### src/rtl/instr_fifo.sv
// instr_fifo: in-order instruction queue between the dual-issue arbiter and one
// execution lane. Registered read port, occupancy flags decoded from the
// registered count, sticky overflow flag and a copy of the last accepted word.
module instr_fifo #(
  parameter int DATA_W   = 32,
  parameter int DEPTH    = 8,
  parameter int AF_LEVEL = DEPTH - 2
) (
  input  logic                       clk,
  input  logic                       resetn,
  input  logic                       wr_en,
  input  logic [DATA_W-1:0]          din,
  input  logic                       rd_en,
  output logic [DATA_W-1:0]          dout,
  output logic                       dout_valid,
  output logic                       full,
  output logic                       empty,
  output logic                       almost_full,
  output logic [$clog2(DEPTH):0]     count,
  output logic [DATA_W-1:0]          last_instr,
  output logic                       overflow,
  input  logic                       ovf_clr
);

  localparam int AW = $clog2(DEPTH);
  localparam int CW = AW + 1;

  logic [DATA_W-1:0] mem [DEPTH];
  logic [AW-1:0]     wp;
  logic [AW-1:0]     rp;
  logic              wa;
  logic              ra;
  logic              drop;

  // A full queue still takes a write when the same cycle pops a word, so the
  // new word lands in the slot being freed. An empty queue never falls through.
  assign wa   = wr_en && (!full || rd_en);
  assign ra   = rd_en && !empty;
  assign drop = wr_en && !wa;

  assign full        = (count == CW'(DEPTH));
  assign empty       = (count == '0);
  assign almost_full = (count >= CW'(AF_LEVEL));

  // Storage array: written on every accepted write, never reset.
  always_ff @(posedge clk) begin
    if (wa) begin
      mem[wp] <= din;
    end
  end

  // Pointers, occupancy, read port, last-accepted word and sticky overflow.
  always_ff @(posedge clk or negedge resetn) begin
    if (!resetn) begin
      wp         <= '0;
      rp         <= '0;
      count      <= '0;
      dout       <= '0;
      dout_valid <= 1'b0;
      last_instr <= '0;
      overflow   <= 1'b0;
    end else begin
      dout_valid <= ra;
      if (wa) begin
        wp         <= wp + AW'(1);
        last_instr <= din;
      end
      if (ra) begin
        rp   <= rp + AW'(1);
        dout <= mem[rp];
      end
      case ({wa, ra})
        2'b10:   count <= count + CW'(1);
        2'b01:   count <= count - CW'(1);
        default: count <= count;
      endcase
      // A drop in the same cycle as a clear keeps the flag set.
      if (drop) begin
        overflow <= 1'b1;
      end else if (ovf_clr) begin
        overflow <= 1'b0;
      end
    end
  end

endmodule

### config.mk
export PLATFORM = asap7
export DESIGN_NAME = instr_fifo
export DESIGN_NICKNAME = d
export VERILOG_FILES = /design/src/rtl/instr_fifo.sv
export SDC_FILE = /design/constraint.sdc
export NUM_CORES = 1
export LEC_CHECK = 0
export BUFFER_PORTS_ARGS = -buffer_cell BUFx3_ASAP7_75t_R
export CORE_ASPECT_RATIO = 0.75
export CORE_UTILIZATION = 60
export CORNER = TC
export CTS_BUF_LIST = BUFx4_ASAP7_75t_R
export DETAILED_ROUTE_END_ITERATION = 10
export HOLD_SLACK_MARGIN = 6.0
export PLACE_DENSITY = 0.81
export SLEW_MARGIN = 20
export SYNTH_ARGS = -nofsm -noshare
export SYNTH_HDL_FRONTEND = slang
export SYNTH_SLANG_ARGS = --single-unit
### constraint.sdc
# times in ps, capacitances in fF
create_clock -name clk -period 357 [get_ports clk]
set_clock_uncertainty 10 [all_clocks]
set_input_delay 35.7 -clock clk [delete_from_list [all_inputs] [get_ports clk]]
set_output_delay 35.7 -clock clk [all_outputs]
set_load 2 [all_outputs]
==> flow_summary.json, run 1 <==
{
  "outcome": "complete, no violations",
  "antenna_left": 0,
  "synth-seq-area-share_pct": 45.2,
  "final_hold_viol_count": 0,
  "cts_setup_buffers": 0,
  "wl_m4_um": 773,
  "track_usage_pct": 12.9,
  "synth_top_area_cell": "DFFHQNx1",
  "rsz0062_at_grt": "no",
  "required_ps": 435,
  "numCtsBuffers": 55,
  "netlist_area_um2": 229,
  "worstSetupEndpointType": "register",
  "holdCritPathClass": "input port to register",
  "critPathKind": "register to register",
  "grt_first_pass_wirelength_um": 7820,
  "num_vias": 16900,
  "core_um2": 377,
  "fin_crit_ps": 347,
  "io_buffer_count": 109,
  "start_util_pct": 60.8,
  "syn_inst": 1795,
  "route.m3.wl_um": 2400,
  "finalInstanceArea_um2": 259,
  "first_iter_violations": 367,
  "synth-main-ff-cell": "DFFHQNx1",
  "drive_gt1_share_pct": 27.1,
  "cts_tree": "built",
  "ir_worst_vdd_v": 0.00977,
  "dp_cells": 1976,
  "worstMarginPinSlew_ps": 222,
  "finalWeightedCongestion": 0.553,
  "remaining_drc_errors": 0,
  "finalSetupViolations": 0,
  "max_freq_ghz": 2.88,
  "design.die.area_um2": 465,
  "placed_area_um2": 237,
  "grt_pass1_vias": 15300,
  "h-tree-depth": 2,
  "finalWorstSetupSlack_ps": 10.3,
  "num_io_pins": 110,
  "synthArstFlopShare_pct": 22.9,
  "die_x_um": 24.6,
  "synth_area_leaders": "DFFHQNx1 33%, AO21x1 15%, DFFASRHQNx1 13%",
  "wirelength_um": 5080,
  "die_y_um": 18.9,
  "netlist-cell-type-count": 33,
  "grt_max_degree": 137,
  "pre_cts_ws_ps": 30.7,
  "synth_warnings": 1,
  "num-nets-final": 2115,
  "worst_skew_pair.late_latency_ps": 103,
  "syn_to_final_growth_pct": 13.0,
  "root_buffer": "BUFx4",
  "instances_no_fill": 2243,
  "drv_cap": 0,
  "slew_headroom_pct": 30.5,
  "cp.arrival_ps": 425,
  "grt_overflow": 0,
  "p_leak_nw": 202,
  "clock_sinks": 332,
  "path_max_fanout": 32,
  "ys_ff_latch": 332,
  "clk_pin_slew_ps": 19,
  "route.layer.m2.wl_um": 1790,
  "worstSetupStartpointType": "register",
  "top_layer": "M5",
  "holdWs_ps": 11.5,
  "maxSlewViolCount": 0,
  "synth_area_per_cell_um2": 0.128,
  "drt_pass1_iterations": 4,
  "hpwl_um": 2860,
  "pwr_density_cell_nw_per_um2": 22000,
  "wl_per_cell_um": 2.27,
  "cts_max_path_buffers": 3,
  "post-route-period-util_pct": 97.1,
  "finalSetupTns_ps": 0,
  "diodes": 0,
  "viasPerCell": 7.52,
  "rows": 62,
  "synth_top_area_share_pct": 32.6
}
-- Yosys cell counts, types with 2 or more instances --
| library cell | number |
|---|---|
| AO21x1 | 386 |
| INVx1 | 271 |
| DFFHQNx1 | 256 |
| NOR2x1 | 132 |
| AND3x1 | 131 |
| BUFx2 | 131 |
| DFFASRHQNx1 | 76 |
| NAND2x1 | 72 |
| AOI21x1 | 65 |
| AND2x2 | 41 |
| OA211x2 | 36 |
| OA21x2 | 35 |
| OR3x1 | 34 |
| AO22x1 | 32 |
| OA31x2 | 32 |
| BUFx3 | 25 |
| BUFx6f | 7 |
| XNOR2x2 | 5 |
| BUFx12f | 4 |
| OAI21x1 | 4 |
| OR4x1 | 4 |
| AND4x1 | 3 |
| BUFx4 | 2 |
| OR2x2 | 2 |
-- routing by layer --
layer / global-route usage [%] / vias to the layer above
M4: 3.06 / 170
M5: 2.41 / 0
M1: - / 6348
M6: 0 / 0
M3: 25.8 / 1303
M2: 31.9 / 9043
M7: 0 / -
-- metrics by stage --
stage | util [%] | power, mW
3_5_place_dp | 62.8 | 4.75
3_3_place_gp | 62.8 | 4.71
2_1_floorplan | - | 4.42
4_1_cts | 68.6 | 5.67
6_report | 68.7 | 5.69
5_1_grt | 68.7 | 5.86
-- flip-flops by register name, summed over array words and instances, names as in the netlist --
signal      cells
dout           32
mem           256
last_instr     32
overflow        1
wp              3
rp              3
count           4
dout_valid      1
-- report_power, final --
| part | switching (mW) | leakage (nW) | internal (mW) |
|---|---|---|---|
| combinational | 1.29 | 119 | 1.24 |
| sequential | 0.328 | 72.1 | 1.98 |
| clock | 0.402 | 11.4 | 0.455 |
-- cell families after synthesis --
family                   synth area share, %
other                                 0.0191
flip-flops                              45.2
AO/OA/AOI/OAI                           26.7
AND/OR/NAND/NOR                         16.3
adder cells (fa/ha/maj)               0.0891
buffers and inverters                   11.3
XOR/XNOR                               0.350
-- path summary, 6_finish.rpt --
| kind | slack, ps | end | start | depth (start not counted) |
|---|---|---|---|---|
| max | 10 | mem[7][19]$_DFFE_PP_ | count[1]$_DFFE_PN0P_ | 5 |
| min | 11 | mem[0][19]$_DFFE_PP_ | din[19] | 5 |
| max reg2reg | 10 | mem[7][19]$_DFFE_PP_ | count[1]$_DFFE_PN0P_ | 5 |
| min reg2reg | 55 | mem[2][20]$_DFFE_PP_ | mem[2][20]$_DFFE_PP_ | 2 |
| max in group asynchronous | 253 | last_instr[13]$_DFFE_PN0P_ | resetn | 5 |
| min in group asynchronous | 15 | dout[11]$_DFFE_PN0P_ | resetn | 6 |
-- layout by cell type, fill, tap and decap left out, drive strengths merged --
cell type	Yosys	layout
TIEHI	1	76
AO22	32	32
OAI21	4	4
FA	1	1
BUF	170	411
NOR2	132	132
OR4	4	4
AND4	4	4
OR2	3	3
INV	271	279
DFFHQN	256	256
NAND2	72	72
OA31	32	32
AO32	1	1
AND3	131	131
XNOR2	5	5
OA211	36	36
AO221	1	1
AOI211	1	1
OA21	35	35
AND2	41	41
NAND3	1	1
DFFASRHQN	76	76
AO21	386	386
AOI21	65	65
OR3	34	34
-- layout make-up --
class | instances | area [um2]
Clock buffer | 91 | 9.29
Timing Repair Buffer | 320 | 27.2
Sequential cell | 332 | 103
Inverter | 271 | 11.9
Clock inverter | 8 | 0.525
Multi-Input combinational cell | 1021 | 99.6
Tap cell | 124 | 3.62
Tie cell | 76 | 3.32
Fill cell | 1904 | 118
-- critical path, stage by stage, from the launching register on --
cell	delay, ps
DFFASRHQNx1	86
NAND3x2	41
OA211x2	50
AND2x2	85
AO21x1	37
BUFx2	19
-- timing repair --
item / in CTS / in global routing
resized for setup: 0 / 0
hold buffers: 164 / 4
setup endpoints to repair: 0 / 0
endpoints found under the hold margin: 335 / 6
(Power assumes the default switching activity.)
==> run 2: changes to the inputs <==
- RECOVER_POWER: not set -> 25
==> run 2 against run 1 <==
  * Register-to-register slack lost 2 ps
  * Worst hold slack got worse by 0.43 ps
  * Die area is the same
  * Sequential power hardly changed
  * Global-route usage stayed put
  * Power is 0.22% lower
  * Final cell count is the same
==> flow_summary.json, run 2 (synthesis gave the netlist of run 1 again) <==
{
  "ctsResizeCount": 0,
  "viasPerCell": 7.53,
  "worst_skew_pair.late_latency_ps": 103,
  "cts_max_path_buffers": 3,
  "r2r_setup_slack_ps": 8,
  "max_freq_ghz": 2.86,
  "wirelength_um": 5080,
  "antenna_left": 0,
  "first_iter_violations": 358,
  "grt_max_degree": 137,
  "finalSetupViolations": 0,
  "post-route-period-util_pct": 97.8,
  "numCtsBuffers": 55,
  "cts_tree": "built",
  "wl_per_cell_um": 2.27,
  "grt_first_pass_wirelength_um": 7820,
  "finalInstanceArea_um2": 258,
  "worstMarginPinSlew_ps": 220,
  "finalSetupTns_ps": 0,
  "syn_to_final_growth_pct": 12.7,
  "drv_cap": 0,
  "grt_pass1_vias": 15300,
  "required_ps": 435,
  "power_mw": 5.67,
  "rsz0062_at_grt": "no",
  "critPathLaunch": "count[1]$_DFFE_PN0P_",
  "path_max_fanout": 32,
  "reg2reg_depth": 5,
  "die_y_um": 18.9,
  "drt_pass1_iterations": 4,
  "largest_reg_flops": 256,
  "h-tree-depth": 2,
  "grt_overflow": 0,
  "worstSetupStartpointType": "register",
  "holdWs_ps": 11.0,
  "outcome": "complete, no violations",
  "r2r-start": "count[1]$_DFFE_PN0P_",
  "cts_setup_buffers": 0,
  "critPathKind": "register to register",
  "rows": 62,
  "track_usage_pct": 12.9,
  "worstSetupEndpointType": "register",
  "hold_buffers": 164,
  "holdCritPathClass": "input port to register",
  "final_cell_mix": "386 x AO21x1, 270 x INVx1, 256 x DFFHQNx1",
  "num-nets-final": 2115,
  "p_leak_nw": 200,
  "holdPathEnd": "mem[1][13]$_DFFE_PP_",
  "design.die.area_um2": 465,
  "io_buffer_count": 109,
  "min_from": "din[13]",
  "final_hold_viol_count": 0,
  "clock_sinks": 332,
  "hpwl_um": 2860,
  "pwr_density_cell_nw_per_um2": 22000,
  "maxSlewViolCount": 0,
  "start_util_pct": 60.8,
  "diodes": 0,
  "cp.arrival_ps": 427,
  "clk_pin_slew_ps": 19,
  "finalWeightedCongestion": 0.553,
  "num_io_pins": 110,
  "root_buffer": "BUFx4",
  "largestRegisters": "mem: 256 flops, dout: 32 flops, last_instr: 32 flops",
  "slew_headroom_pct": 31.3,
  "hold_depth": 5,
  "fillers": 1932,
  "reg2reg_to": "mem[7][19]$_DFFE_PP_",
  "largest-register": "mem",
  "num_vias": 16900,
  "placed_area_um2": 237,
  "drive_gt1_share_pct": 27.1,
  "ir_worst_vdd_v": 0.00977,
  "fin_crit_ps": 349,
  "mostFrequentLayoutCell": "AO21x1",
  "core_um2": 377,
  "die_x_um": 24.6,
  "remaining_drc_errors": 0
}
==> run 2: changes by cell type in the layout (fill, tap and decap cells not counted) <==
cell    change
BUFx3      -44
BUFx2      +45
BUFx6f      -1
==> run 2: cell type report <==
class	instances	area (um2)	area share, %
inverter	271	11.9	4.60
sequential	332	103	40.1
clock inverter	8	0.525	0.203
multi-input combinational	1021	99.6	38.6
timing repair buffer	320	26.5	10.3
tie	76	3.32	1.29
clock buffer	91	9.29	3.60
tap	124	3.62	1.40
==> run 2: report_power, final <==
| group | switching (mW) | internal, mW | total (mW) |
|---|---|---|---|
| registers | 0.328 | 1.98 | 2.31 |
| clock network | 0.402 | 0.455 | 0.857 |
| logic | 1.29 | 1.22 | 2.51 |
| total | 2.02 | 3.66 | 5.67 |
==> run 2: how the worst max path moves through the flow <==
stage / end / slack (ps) / cells after the start
6_report: mem[7][19]$_DFFE_PP_ / 8 / 5
5_1_grt: mem[7][11]$_DFFE_PP_ / 3 / 5
2_1_floorplan: count[2]$_DFFE_PN0P_ / 39 / 7
3_3_place_gp: count[2]$_DFFE_PN0P_ / 42 / 7
3_5_place_dp: count[2]$_DFFE_PN0P_ / 31 / 6
4_1_cts: mem[7][11]$_DFFE_PP_ / 18 / 5
==> run 2: critical path, cell delays in order (launching register included) <==
cell and delay [ps]:
DFFASRHQNx1 86, NAND3x2 42, OA211x2 51, AND2x2 86, AO21x1 37, BUFx2 19
==> run 2: metrics by stage <==
step	worst slack, ps	util (%)	std cells
after floorplan	39.1	-	1870
after global placement	42.4	62.8	1976
after detailed placement	30.7	62.8	1976
after CTS	18.0	68.6	2239
after global routing	3.46	68.5	2243
final	7.93	68.5	2243
==> run 2: metal layers <==
| layer | up-vias | GRT usage (%) | routed length (um) |
|---|---|---|---|
| M1 | 6348 | - | - |
| M3 | 1296 | 25.8 | 2390 |
| M6 | 0 | 0 | 1 |
| M7 | - | 0 | 0 |
| M4 | 176 | 3.06 | 764 |
| M2 | 9074 | 31.9 | 1800 |
| M5 | 2 | 2.41 | 126 |
==> run 3: changes to the inputs <==
- ABC_AREA: not set -> 1
==> run 3 against run 2 <==
  * Core utilization down 0.27 points
  * Final cell count up 5.6%
  * Largest cell class is now multi-input combinational cells
  * Non-clock buffer count down 7
  * Sequential share of layout area down 2.5 points
  * Sequential power about the same
  * Count of clock-buffer cells in the layout down 6
  * Power up 13%
  * The run now ends with negative setup slack unresolved
  * Worst hold slack better by 2.1 ps
  * Routed wire length up 18%
  * Critical path type unchanged
==> flow_summary.json, run 3 <==
{
  "holdWs_ps": 13.1,
  "post-route-period-util_pct": 100,
  "synth_top_area_cell": "DFFHQNx1",
  "die_y_um": 19.5,
  "clock_sinks": 332,
  "synth-main-ff-cell": "DFFHQNx1",
  "rows": 64,
  "grt_overflow": 0,
  "fillers": 2023,
  "netlist-cell-type-count": 28,
  "drive_gt1_share_pct": 26.0,
  "final-seq-area_um2": 103,
  "clk_pin_slew_ps": 19,
  "numCtsBuffers": 55,
  "outcome": "finished with violations",
  "instances_no_fill": 2369,
  "track_usage_pct": 14.3,
  "wirelength_um": 5980,
  "num_vias": 19200,
  "synthArstFlopShare_pct": 22.9,
  "synth_top_area_share_pct": 30.3,
  "worstSetupStartpointType": "register",
  "dp_cells": 2115,
  "netlist_area_um2": 246,
  "synth_warnings": 1,
  "finalWeightedCongestion": 0.563,
  "grt_pass1_vias": 17500,
  "synth_area_per_cell_um2": 0.127,
  "ir_worst_vdd_v": 0.0113,
  "violations": "negative setup slack",
  "io_buffer_count": 109,
  "largest_reg_flops": 256,
  "route.layer.m2.wl_um": 2100,
  "path_max_fanout": 42,
  "holdCritPathClass": "input port to register",
  "antenna_left": 0,
  "grt_max_degree": 119,
  "first_iter_violations": 420,
  "hpwl_um": 3260,
  "finalWorstSetupSlack_ps": -0.566,
  "design.die.area_um2": 496,
  "p_leak_nw": 204,
  "grt_first_pass_wirelength_um": 9250,
  "worstSetupEndpointType": "register",
  "diodes": 0,
  "core_um2": 403,
  "largestRegisters": "mem: 256 flops, dout: 32 flops, last_instr: 32 flops",
  "num_io_pins": 110,
  "finalSetupViolations": 1,
  "yosysMostFrequentCell": "AO21x1",
  "wl_m4_um": 886,
  "max_freq_ghz": 2.80,
  "synth_area_leaders": "DFFHQNx1 30%, DFFASRHQNx1 12%, AO21x1 10%",
  "required_ps": 439,
  "syn_to_final_growth_pct": 11.7,
  "worstMarginPinSlew_ps": 188,
  "pre_cts_ws_ps": 15.5,
  "synth-seq-area-share_pct": 42.0,
  "final_hold_viol_count": 0,
  "fin_crit_ps": 358,
  "cp.arrival_ps": 440,
  "finalInstanceArea_um2": 275,
  "cts_tree": "built",
  "syn_inst": 1935,
  "h-tree-depth": 2,
  "num-nets-final": 2238,
  "largest-register": "mem",
  "viasPerCell": 8.12,
  "die_x_um": 25.4,
  "slew_headroom_pct": 41.3,
  "drv_cap": 0,
  "placed_area_um2": 255,
  "ys_ff_latch": 332,
  "root_buffer": "BUFx4",
  "mostFrequentLayoutCell": "AO21x1",
  "maxSlewViolCount": 0,
  "worst_skew_pair.late_latency_ps": 102,
  "multiInputGateArea_um2": 124,
  "cts_max_path_buffers": 3,
  "wl_per_cell_um": 2.52,
  "start_util_pct": 61.1,
  "pwr_density_cell_nw_per_um2": 23200,
  "drt_pass1_iterations": 4,
  "remaining_drc_errors": 0,
  "ys_top_cells_by_count": "290 x AO21x1, 256 x DFFHQNx1, 198 x NAND2x1",
  "route.m3.wl_um": 2860,
  "finish.utilization_pct": 68.2,
  "critPathKind": "register to register",
  "final_cell_mix": "290 x AO21x1, 256 x DFFHQNx1, 201 x BUFx2"
}
[run 3: final cells by class]
| type | instances | share of cell area, % |
|---|---|---|
| Timing Repair Buffer | 313 | 9.49 |
| Inverter | 120 | 1.97 |
| Multi-Input combinational cell | 1302 | 44.9 |
| Tie cell | 76 | 1.21 |
| Tap cell | 128 | 1.36 |
| Clock inverter | 13 | 0.270 |
| Sequential cell | 332 | 37.6 |
| Clock buffer | 85 | 3.15 |
[run 3: timing repair]
action | in CTS | in global routing
setup endpoints to repair | 0 | 43
hold buffers | 150 | 5
gates resized for setup | 0 | 0
setup buffers | 0 | 1
endpoints found under the hold margin | 369 | 6
[run 3: worst max-delay path, stage by stage (launching register included)]
cell and delay [ps]:
DFFASRHQNx1 76, INVx1 35, NAND2x2 21, NOR2x2 15, AOI21x1 33, BUFx6f 39, NOR2x1 26, AO21x1 27
BUFx2 20
[run 3: path summary, 6_finish.rpt]
| path | from | endpoint | slack, ps | cells after the start |
|---|---|---|---|---|
| setup / recovery | count[3]$_DFFE_PN0P_ | last_instr[18]$_DFFE_PN0P_ | -0.6 | 8 |
| hold / removal | din[10] | last_instr[10]$_DFFE_PN0P_ | 13 | 6 |
| setup reg to reg | count[3]$_DFFE_PN0P_ | last_instr[18]$_DFFE_PN0P_ | -0.6 | 8 |
| hold reg to reg | mem[0][6]$_DFFE_PP_ | mem[0][6]$_DFFE_PP_ | 54 | 2 |
| max in group asynchronous | resetn | dout[9]$_DFFE_PN0P_ | 177 | 7 |
| min in group asynchronous | resetn | last_instr[28]$_DFFE_PN0P_ | 26 | 6 |
[run 3: cell families after synthesis]
family          after synthesis  share of synthesized area [%]
simple gates                771                           29.1
compound gates              523                           20.6
flops                       332                           42.0
buf+inv                     300                           7.75
xor+xnor                      7                          0.456
fa+ha+maj                     1                         0.0829
other cells                   1                         0.0178
[run 3: report_power, final]
part | total [mW] | internal (mW) | switching, mW | leakage (nW)
logic | 3.24 | 1.40 | 1.84 | 121
clock network | 0.835 | 0.429 | 0.406 | 10.8
registers | 2.32 | 2.01 | 0.307 | 71.8
[run 3: metrics by stage]
stage	total power, mW	setup TNS, ps
final	6.39	-0.566
after CTS	6.37	0
after global placement	5.49	0
after floorplan	5.07	0
after detailed placement	5.53	0
after global routing	6.57	-9.79
[run 3: per-layer routing]
| layer | up-vias | part of all wire (%) | GRT usage (%) |
|---|---|---|---|
| M2 | 10300 | 35 | 35.3 |
| M1 | 7036 | - | - |
| M7 | - | 0 | 0 |
| M3 | 1684 | 48 | 28.4 |
| M4 | 170 | 15 | 3.49 |
| M6 | 0 | 0 | 0 |
| M5 | 0 | 2.2 | 2.35 |
